--- src/rtl/cpu_ctrl_pkg.sv ---
// Shared types and encodings for the multicycle-CPU memory access sequencer.
// Covers the FSM states, address-mux selects, exception causes and grant bit positions.
package cpu_ctrl_pkg;

    typedef enum logic [1:0] {
        IDLE = 2'd0,
        ADDR = 2'd1,
        WAIT = 2'd2,
        DONE = 2'd3
    } seq_state_e;

    localparam int unsigned SEL_W   = 3;
    localparam int unsigned CAUSE_W = 2;
    localparam int unsigned GNT_W   = 3;

    localparam logic [SEL_W-1:0] SEL_PC     = 3'b000;
    localparam logic [SEL_W-1:0] SEL_ALUOUT = 3'b001;
    localparam logic [SEL_W-1:0] SEL_V255   = 3'b010;
    localparam logic [SEL_W-1:0] SEL_V254   = 3'b011;
    localparam logic [SEL_W-1:0] SEL_V253   = 3'b100;
    localparam logic [SEL_W-1:0] SEL_RD     = 3'b101;

    localparam logic [CAUSE_W-1:0] CAUSE_INV_OP = 2'b00;
    localparam logic [CAUSE_W-1:0] CAUSE_OVF    = 2'b01;
    localparam logic [CAUSE_W-1:0] CAUSE_DIV0   = 2'b10;
    localparam logic [CAUSE_W-1:0] CAUSE_RSVD   = 2'b11;

    // One-hot grant bit positions
    localparam int unsigned GNT_FETCH = 0;
    localparam int unsigned GNT_DATA  = 1;
    localparam int unsigned GNT_EXC   = 2;

    // Address-mux select for a latched winner; invalid-opcode and reserved share vector 253
    function automatic logic [SEL_W-1:0] addr_sel(
        input logic [GNT_W-1:0]   win,
        input logic               src,
        input logic [CAUSE_W-1:0] cause
    );
        logic [SEL_W-1:0] sel;
        sel = SEL_PC;
        if (win[GNT_EXC]) begin
            case (cause)
                CAUSE_OVF:  sel = SEL_V254;
                CAUSE_DIV0: sel = SEL_V255;
                default:    sel = SEL_V253;
            endcase
        end else if (win[GNT_DATA]) begin
            sel = src ? SEL_RD : SEL_ALUOUT;
        end
        return sel;
    endfunction

endpackage

--- src/rtl/mem_req_arbiter.sv ---
// Fixed-priority arbiter for the single memory port: exception > data > fetch.
module mem_req_arbiter
    import cpu_ctrl_pkg::*;
(
    input  logic             fetch_req,
    input  logic             data_req,
    input  logic             exc_req,
    output logic [GNT_W-1:0] gnt_c
);

    always_comb begin
        gnt_c = '0;
        if (exc_req) begin
            gnt_c[GNT_EXC] = 1'b1;
        end else if (data_req) begin
            gnt_c[GNT_DATA] = 1'b1;
        end else if (fetch_req) begin
            gnt_c[GNT_FETCH] = 1'b1;
        end
    end

endmodule

--- src/rtl/mem_access_sequencer.sv ---
// Memory-port controller: arbitrates fetch/data/exception-vector accesses and sequences
// each through address setup, MEM_LATENCY wait cycles and a completion cycle.
module mem_access_sequencer
    import cpu_ctrl_pkg::*;
#(
    parameter int unsigned MEM_LATENCY = 2,
    parameter int unsigned CNT_W       = 4
) (
    input  logic               clk,
    input  logic               reset,
    input  logic               fetch_req,
    input  logic               data_req,
    input  logic               data_wr,
    input  logic               data_src,
    input  logic               exc_req,
    input  logic [CAUSE_W-1:0] exc_cause,
    output logic [SEL_W-1:0]   mux_sel,
    output logic               mem_wr,
    output logic               ir_load,
    output logic               mdr_load,
    output logic               exc_load,
    output logic               fetch_done,
    output logic               data_done,
    output logic               exc_done,
    output logic               busy
);

    seq_state_e         state_q, state_d;
    logic [CNT_W-1:0]   cnt_q, cnt_d;
    logic [GNT_W-1:0]   win_q, win_d;
    logic               wr_q, wr_d;
    logic               src_q, src_d;
    logic [CAUSE_W-1:0] cause_q, cause_d;

    logic [SEL_W-1:0]   mux_sel_q, mux_sel_d;
    logic               mem_wr_q, mem_wr_d;
    logic               ir_load_q, ir_load_d;
    logic               mdr_load_q, mdr_load_d;
    logic               exc_load_q, exc_load_d;
    logic               fetch_done_q, fetch_done_d;
    logic               data_done_q, data_done_d;
    logic               exc_done_q, exc_done_d;
    logic               busy_q, busy_d;

    logic [GNT_W-1:0]   gnt_c;
    logic               enter_done_c;

    mem_req_arbiter u_arb (
        .fetch_req (fetch_req),
        .data_req  (data_req),
        .exc_req   (exc_req),
        .gnt_c     (gnt_c)
    );

    // Next state, latched request fields and registered-output decode of the next state
    always_comb begin
        state_d  = state_q;
        cnt_d    = cnt_q;
        win_d    = win_q;
        wr_d     = wr_q;
        src_d    = src_q;
        cause_d  = cause_q;
        mem_wr_d = 1'b0;

        case (state_q)
            IDLE: begin
                if (|gnt_c) begin
                    win_d    = gnt_c;
                    wr_d     = data_wr;
                    src_d    = data_src;
                    cause_d  = exc_cause;
                    mem_wr_d = gnt_c[GNT_DATA] & data_wr;
                    state_d  = ADDR;
                end
            end
            ADDR: begin
                cnt_d   = CNT_W'(MEM_LATENCY);
                state_d = (MEM_LATENCY == 0) ? DONE : WAIT;
            end
            WAIT: begin
                cnt_d = cnt_q - CNT_W'(1);
                if (cnt_q == CNT_W'(1)) begin
                    state_d = DONE;
                end
            end
            DONE: begin
                state_d = IDLE;
            end
            default: begin
                state_d = IDLE;
            end
        endcase

        // Select derives only from latched fields, so it cannot move between ADDR and DONE
        mux_sel_d = (state_d == IDLE) ? SEL_PC : addr_sel(win_d, src_d, cause_d);
        busy_d    = (state_d != IDLE);

        enter_done_c = (state_d == DONE);
        fetch_done_d = enter_done_c & win_d[GNT_FETCH];
        data_done_d  = enter_done_c & win_d[GNT_DATA];
        exc_done_d   = enter_done_c & win_d[GNT_EXC];
        ir_load_d    = enter_done_c & win_d[GNT_FETCH];
        mdr_load_d   = enter_done_c & win_d[GNT_DATA] & ~wr_d;
        exc_load_d   = enter_done_c & win_d[GNT_EXC];
    end

    // State, latched fields and output registers; reset abandons any in-flight access
    always_ff @(posedge clk) begin
        if (reset) begin
            state_q      <= IDLE;
            cnt_q        <= '0;
            win_q        <= '0;
            wr_q         <= 1'b0;
            src_q        <= 1'b0;
            cause_q      <= '0;
            mux_sel_q    <= SEL_PC;
            mem_wr_q     <= 1'b0;
            ir_load_q    <= 1'b0;
            mdr_load_q   <= 1'b0;
            exc_load_q   <= 1'b0;
            fetch_done_q <= 1'b0;
            data_done_q  <= 1'b0;
            exc_done_q   <= 1'b0;
            busy_q       <= 1'b0;
        end else begin
            state_q      <= state_d;
            cnt_q        <= cnt_d;
            win_q        <= win_d;
            wr_q         <= wr_d;
            src_q        <= src_d;
            cause_q      <= cause_d;
            mux_sel_q    <= mux_sel_d;
            mem_wr_q     <= mem_wr_d;
            ir_load_q    <= ir_load_d;
            mdr_load_q   <= mdr_load_d;
            exc_load_q   <= exc_load_d;
            fetch_done_q <= fetch_done_d;
            data_done_q  <= data_done_d;
            exc_done_q   <= exc_done_d;
            busy_q       <= busy_d;
        end
    end

    assign mux_sel    = mux_sel_q;
    assign mem_wr     = mem_wr_q;
    assign ir_load    = ir_load_q;
    assign mdr_load   = mdr_load_q;
    assign exc_load   = exc_load_q;
    assign fetch_done = fetch_done_q;
    assign data_done  = data_done_q;
    assign exc_done   = exc_done_q;
    assign busy       = busy_q;

endmodule

--- config.mk ---
export PLATFORM = ihp-sg13g2
export DESIGN_NAME = mem_access_sequencer
export DESIGN_NICKNAME = d
export VERILOG_FILES = /design/src/rtl/cpu_ctrl_pkg.sv /design/src/rtl/mem_req_arbiter.sv /design/src/rtl/mem_access_sequencer.sv
export SDC_FILE = /design/constraint.sdc
export NUM_CORES = 1
export LEC_CHECK = 0
export ABC_AREA = 1
export BUFFER_PORTS_ARGS = -buffer_cell sg13g2_buf_2
export CAP_MARGIN = 20
export CORE_MARGIN = 24
export CORE_UTILIZATION = 30
export DETAILED_ROUTE_END_ITERATION = 8
export SLEW_MARGIN = 10
export SYNTH_ARGS = -nofsm -noshare
export SYNTH_HDL_FRONTEND = slang
export SYNTH_SLANG_ARGS = --single-unit
--- constraint.sdc ---
create_clock -name clk -period 1.4 [get_ports clk]
set_input_delay 0.28 -clock clk [delete_from_list [all_inputs] [get_ports clk]]
set_output_delay 0.28 -clock clk [all_outputs]
set_load 0.05 [all_outputs]
### Word-level counts from Yosys, hierarchy flattened

Index checks and enable logic that the tools add are counted.

| word-level totals | value |
|---|---|
| register bits | 22 |
| input bits | 9 |
| word-level logic and storage cells | 57 |

| operators by class | value |
|---|---|
| add/sub/neg operators | 1 |
| equality and inequality tests | 7 |
| muxes and demuxes | 21 |
| bitwise logic cells | 8 |
| reduce and logical (&&, ||, !) cells | 7 |

Operator list:

| operator | number |
|---|---|
| $mux 3 | 5 |
| $mux 2 | 5 |
| $eq 2x2->1 const B | 4 |
| $mux 1 | 8 |
| $pmux 2 s4 | 1 |
| $pmux 4 s2 | 1 |
| $pmux 3 s2 | 1 |
| $reduce_or 3->1 | 2 |
| $and 1x1->1 | 5 |
| $eq 2x1->1 const B | 2 |
| $eq 4x1->1 const B | 1 |
| $logic_not 2->1 | 2 |
| $reduce_bool 2->1 | 2 |
| $sub 4x1->4 const B | 1 |
| $not 1->1 | 3 |
| $reduce_or 2->1 | 1 |

### Depth between registers and ports, before layout

Gate-level depths: netlist of the first run.

| depth | value |
|---|---|
| depth after elaboration | 9 |
| mapped depth | 9 |
| depth with buffers taken out | 9 |

### Hierarchy

From an unflattened synthesis of the first run, not the netlist that was laid out.

| second synthesis, totals | value |
|---|---|
| cell total of the unflattened synthesis | 117 |
| area, all modules | 1888.8 um^2 |

By module, submodules not included:

| module | instances | cells an instance | area each (um^2) |
|---|---|---|---|
| mem_access_sequencer | 1 | 113 | 1845.2 |
| mem_req_arbiter | 1 | 4 | 43.5 |

### Worst setup path before layout of the first run

Ideal clock, no wire load.

| timing path | value |
|---|---|
| path kind | input to register |
| start | input data_req |
| end | register mux_sel_q[0] (netlist: mux_sel[0]) |
| library setup time | 125 ps |
| arrival time | 773 ps |
| slack | 502 ps |
| stages | 7 |
| buffers on the path | 0 |
| path through | nor2_1 a21oi_2 inv_2 nand2b_2 nand2_2 nand3_1 a21oi_1 |

| on the way | value |
|---|---|
| longest elaborated chain between the ends | 8 |

RTL lines:

| what | RTL line | RTL |
|---|---|---|
| from (decl) | mem_access_sequencer.sv:12 | `input logic data_req,` |
| $mux 1 | mem_req_arbiter.sv:15 | `end else if (data_req) begin` |
| $mux 2 * | mem_req_arbiter.sv:13 | `if (exc_req) begin` |
| $reduce_or 3->1 | mem_access_sequencer.sv:67 | `if (\|gnt_c) begin` |
| $mux 2 | mem_access_sequencer.sv:67 |  |
| $mux 2 | mem_access_sequencer.sv:65 | `case (state_q)` |
| $eq 2x2->1 or $eq 2x1->1 (tied branches) | cpu_ctrl_pkg.sv:42 | `case (cause)` |
| $pmux 3 s2 | cpu_ctrl_pkg.sv:42 |  |
| $mux 3 | cpu_ctrl_pkg.sv:41 | `if (win[GNT_EXC]) begin` |
| to (signal assigned) | mem_access_sequencer.sv:132 | `mux_sel_q <= mux_sel_d;` |
| to (decl) | mem_access_sequencer.sv:35 | `logic [SEL_W-1:0] mux_sel_q, mux_sel_d;` |

Every way passes the cells marked *; elsewhere a longest branch is shown, timed or not.
A chain may end at the register's enable or synchronous reset.

### Worst setup path in the final report of the first run

| timing path | value |
|---|---|
| start | register state_q[1] |
| end | register mux_sel_q[0] (netlist: mux_sel[0]) |

| on the way | value |
|---|---|
| longest elaborated chain between the ends | 5 |

RTL lines:

| what | RTL line | RTL |
|---|---|---|
| from (decl) | mem_access_sequencer.sv:28 | `seq_state_e state_q, state_d;` |
| from (signal assigned) | mem_access_sequencer.sv:126 | `state_q <= state_d;` |
| $logic_not 2->1 | mem_access_sequencer.sv:65 |  |
| $mux 2 | mem_access_sequencer.sv:65 |  |
| $eq 2x2->1 or $eq 2x1->1 (tied branches) | cpu_ctrl_pkg.sv:42 |  |
| $pmux 3 s2 | cpu_ctrl_pkg.sv:42 |  |
| $mux 3 | cpu_ctrl_pkg.sv:41 |  |

Parallel ways exist; a longest one is shown, timed or not.

==> reports/summary.txt, run 1 <==
syn_area_per_cell -> 16.1 um2
Worst Tran Pin Value -> 0.263 ns
Worst Setup End Kind -> register
sequential-to-total area share from yosys stat -> 56.7%
final WL -> 3040 um
Cells after Synth -> 118
Final ANT Viol Nets -> 0
total track usage -> 2.76%
later-pin clock latency in the skew report -> 0.19 ns
Synth Register Bits -> 22
Logic pwr share -> 15.3%
Tapcells -> 0
grt total ovfl -> 0
f_max -> 0.966 GHz
nets@finish -> 174
leakage -> 236 nW
fillcell total -> 394
DR pass1 iterations -> 2
top cell type's share of synthesized area -> 56.7%
Finished Layout Cells -> 165
worst path arrival time -> 1.10 ns
Avg WL per Cell -> 18.4 um
htree depth -> 2
largest net degree at the start of global routing -> 9
total power -> 1.43 mW
Psw -> 0.291 mW
Clock Pin Slew Worst Setup and Hold Paths -> 0.04 ns
Final setup viols -> 0
Reg power frac -> 65.9%
count leader, synth -> dfrbpq_1
n_diodes -> 0
setup repair bufs after CTS -> 0
Min-Delay Path Class -> input port to register
area of the multi-input gates -> 689 um2
crit path max fanout -> 8
PortBufs -> 19
clock power share -> 18.7%
clk buf depth -> 2
initial antenna violation count -> 0
DP Wirelength -> 2580 um
synth top area cells -> dfrbpq_1, nand2_1, nand3_1
cell taking the most area after synthesis -> dfrbpq_1
Routability Congestion -> 0.539
share of post-route cells with drive strength above 1 -> 26.7%
Placed Cells incl. Taps -> 158
DRC -> 0
initial DRC count -> 45
outcome -> finished clean
Distinct cells, synth -> 21
Area Overhead vs Synth -> 21.5%
number of global-route vias before repair -> 819
CP required -> 1.46 ns
num rows -> 20
Hold Worst Slack -> 0.241 ns
Slew HR -> 89.5%
die footprint -> 16300 um2
max-slew violations -> 0
Max-Cap Viols -> 0
Layout Skew -> 0.00137 ns
unrepaired setup endpoints after global routing -> false
Net Sw Frac -> 20.4%
Reg area -> 1080 um2
global-route wire length before repair -> 4780 um
Initial Utilization -> 31.7%
most instantiated cells after synthesis -> dfrbpq_1, nand2_1, nor2_1, inv_1, nand3_1
Max VDD drop -> 3830 uV
yosys warns -> 1
CTS tree -> done
Die Y -> 128 um
Int Power -> 1.13 mW
Cell Area, Synth -> 1900 um2
Die Wd -> 128 um
min cycle time layout -> 1.04 ns
number of gates resized after CTS -> 0
core box area -> 5990 um2
Post-CTS Hold Fix Bufs -> 0
Fin Setup TNS -> 0 ns
max-fanout violation count -> 0
Ports -> 20
drt via density -> 5.01
CTS sink cnt -> 22
crit share post-route -> 73.9%
PwrDens -> 618 nW/um2
Final Hold Vio Count -> 0
vias -> 826
Layout Utilization -> 38.5%
top_reg_cell synth -> dfrbpq_1
critical path launch point type -> register
CTS buffer count -> 5
Root Buffer -> buf_4
CP Class -> register to register
[per-layer routing]
metal,vias up,track usage [%],routed length (um)
Metal1,460,-,-
Metal4,0,0,66
Metal2,353,6.78,1520
Metal5,-,0,0
Metal3,13,4.51,1450
[sequential cells by signal, summed over array words and instances, names as in the netlist, 2 cells and up]
signal   cells
cnt_q        4
mux_sel      3
win_q        3
cause_q      2
state_q      2
[cell type report]
type | count | area share (%)
tie | 22 | 6.92
timing repair buffer | 22 | 8.41
clock buffer | 5 | 3.14
inverter | 16 | 4.48
multi-input combinational | 76 | 29.9
clock inverter | 2 | 0.472
sequential | 22 | 46.7
[worst max-delay path, stage by stage (launching register included)]
cell and delay, ns:
dfrbpq_1 0.21, inv_2 0.05, nand2_2 0.05, a21oi_2 0.07, buf_1 0.19, nand2_2 0.08, nand2_2 0.05, nand3_1 0.11
a21oi_1 0.10
[path summary, 6_finish.rpt]
check / cells after the start / startpoint / slack (ns) / end
min: 2 / reset / 0.24 / cause_q[1]
min reg2reg: 2 / cnt_q[0] / 0.32 / cnt_q[0]
max reg2reg: 8 / state_q[1] / 0.36 / mux_sel[0]
max: 8 / state_q[1] / 0.36 / mux_sel[0]
[stage by stage]
stage / setup slack [ns] / cell area, um2
detailed placement: 0.244 / 2220
global route: 0.281 / 2310
CTS: 0.360 / 2310
finish: 0.365 / 2310
global placement: 0.275 / 2220
floorplan: 0.502 / 2050
[cells by family after synthesis]
group,Yosys count,synth area share (%)
compound gates,13,7.07
xor+xnor,1,0.764
other cells,1,0.382
simple gates,62,28.5
buf+inv,19,6.59
flops,22,56.7
[layout by cell type (no fill, tap or decap), drive strengths merged]
master  instances
tiehi          22
buf            27
nor3            2
nand2          26
o21ai           2
nor2b           2
nand2b          6
inv            18
nand3          10
xnor2           1
dfrbpq         22
nor2           15
nand4           1
a221oi          1
a21oi          10
[power by group through the flow]
stage                     Combinational [mW]  Sequential [mW]  Clock, mW
after detailed placement               0.220            0.950          0
final                                  0.219            0.940      0.267
after global routing                   0.246            0.942      0.304
after CTS                              0.220            0.939      0.278
after floorplan                        0.137            0.974          0
after global placement                 0.216            0.948          0
(Power assumes the default switching activity.)
==> run 2: changes to the inputs <==
Clock period 1.4 ns to 1 ns, I/O delays scaled along.
==> reports/summary.txt, run 2 (synthesized netlist as in run 1, its figures left out) <==
outcome -> finished clean
CTS buffer count -> 5
min cycle time layout -> 0.963 ns
Placed Cells incl. Taps -> 160
clk buf depth -> 2
CP Class -> register to register
n_diodes -> 0
DRC -> 0
DR pass1 iterations -> 4
CP required -> 1.07 ns
Most flops, register -> cnt_q
Final WS setup -> 0.0371 ns
f_max -> 1.04 GHz
Final setup viols -> 0
Final Hold Vio Count -> 0
final WL -> 3290 um
max-fanout violation count -> 0
drt via density -> 4.90
core box area -> 5990 um2
later-pin clock latency in the skew report -> 0.19 ns
die footprint -> 16300 um2
share of post-route cells with drive strength above 1 -> 28.0%
max-slew violations -> 0
CTS sink cnt -> 22
Area Overhead vs Synth -> 27.2%
initial DRC count -> 41
PwrDens -> 854 nW/um2
max reg flops -> 4
Max-Cap Viols -> 0
Final ANT Viol Nets -> 0
Initial Utilization -> 31.7%
htree depth -> 2
commonest non-fill, non-tap cell in the layout -> tiehi
Die Y -> 128 um
num rows -> 20
initial antenna violation count -> 0
Fin Setup TNS -> 0 ns
Worst Tran Pin Value -> 0.261 ns
Ports -> 20
Min-Delay Path Class -> input port to register
Slew HR -> 89.6%
number of global-route vias before repair -> 840
grt total ovfl -> 0
fillcell total -> 395
Routability Congestion -> 0.541
CTS tree -> done
crit path max fanout -> 5
crit share post-route -> 96.3%
Clock Pin Slew Worst Setup and Hold Paths -> 0.04 ns
largest net degree at the start of global routing -> 8
Avg WL per Cell -> 18.8 um
Hold Worst Slack -> 0.168 ns
nets@finish -> 184
global-route wire length before repair -> 4910 um
leakage -> 230 nW
most frequent cells in the layout -> tiehi, dfrbpq_1, buf_2
Max VDD drop -> 3290 uV
DP Wirelength -> 2570 um
Worst Setup End Kind -> register
total track usage -> 2.83%
critical path launch point type -> register
Layout Skew -> 0.00437 ns
vias -> 858
Tapcells -> 0
PortBufs -> 19
worst path arrival time -> 1.03 ns
Die Wd -> 128 um
Placement Setup Slack -> -0.0272 ns
Root Buffer -> buf_4
unrepaired setup endpoints after global routing -> true
Finished Layout Cells -> 175
total power -> 2.06 mW
run 2: changes by cell type in the layout (fill, tap and decap cells not counted), sizes merged:
cell  before  now
buf       27   37
run 2: layout make-up:
type	instances	area (um2)	area share [%]
tie cells	22	160	6.61
clock buffers	5	72.6	3.00
inverters	16	107	4.43
flip-flops and latches	22	1080	44.7
repair buffers	32	290	12.0
multi-input cells	76	695	28.8
clock inverters	2	10.9	0.450
run 2: what timing repair did:
item	CTS	global route
hold buffers	0	0
gates resized for setup	0	4
setup endpoints to repair	1	8
setup buffers	2	7
pin swaps	0	7
gates cloned	0	0
run 2: final timing paths:
kind	startpoint	to	slack [ns]	cells after the start
worst min-delay path	data_wr	mem_wr	0.17	3
worst min register to register	cnt_q[3]	cnt_q[3]	0.31	2
worst max-delay path	state_q[1]	mux_sel[0]	0.04	8
worst max register to register	state_q[1]	mux_sel[0]	0.04	8
run 2: metrics by stage:
| step | util [%] | cell area (um2) |
|---|---|---|
| 5_1_grt | 40.4 | 2420 |
| 3_5_place_dp | 37.7 | 2260 |
| 4_1_cts | 39.3 | 2350 |
| 6_report | 40.4 | 2420 |
| 2_1_floorplan | - | 2050 |
| 3_3_place_gp | 37.7 | 2260 |
run 2: routing by layer:
metal   vias to the layer above  wire length, um  global-route usage [%]
Metal1                      478                -                       -
Metal2                      360             1770                    7.16
Metal3                       20             1470                    4.47
Metal4                        0               49                       0
Metal5                        -                0                       0
run 2: report_power, final:
group          internal, mW  switching [mW]
clock                 0.190           0.198
sequential             1.29          0.0248
combinational         0.139           0.219
run 2: critical path, stage by stage, from the launching register on:
cell	delay [ns]
dfrbpq_2	0.21
inv_4	0.03
nand2_2	0.05
a21oi_2	0.13
buf_8	0.12
nand2b_2	0.04
nand2_2	0.04
nand3_1	0.10
a21oi_1	0.11
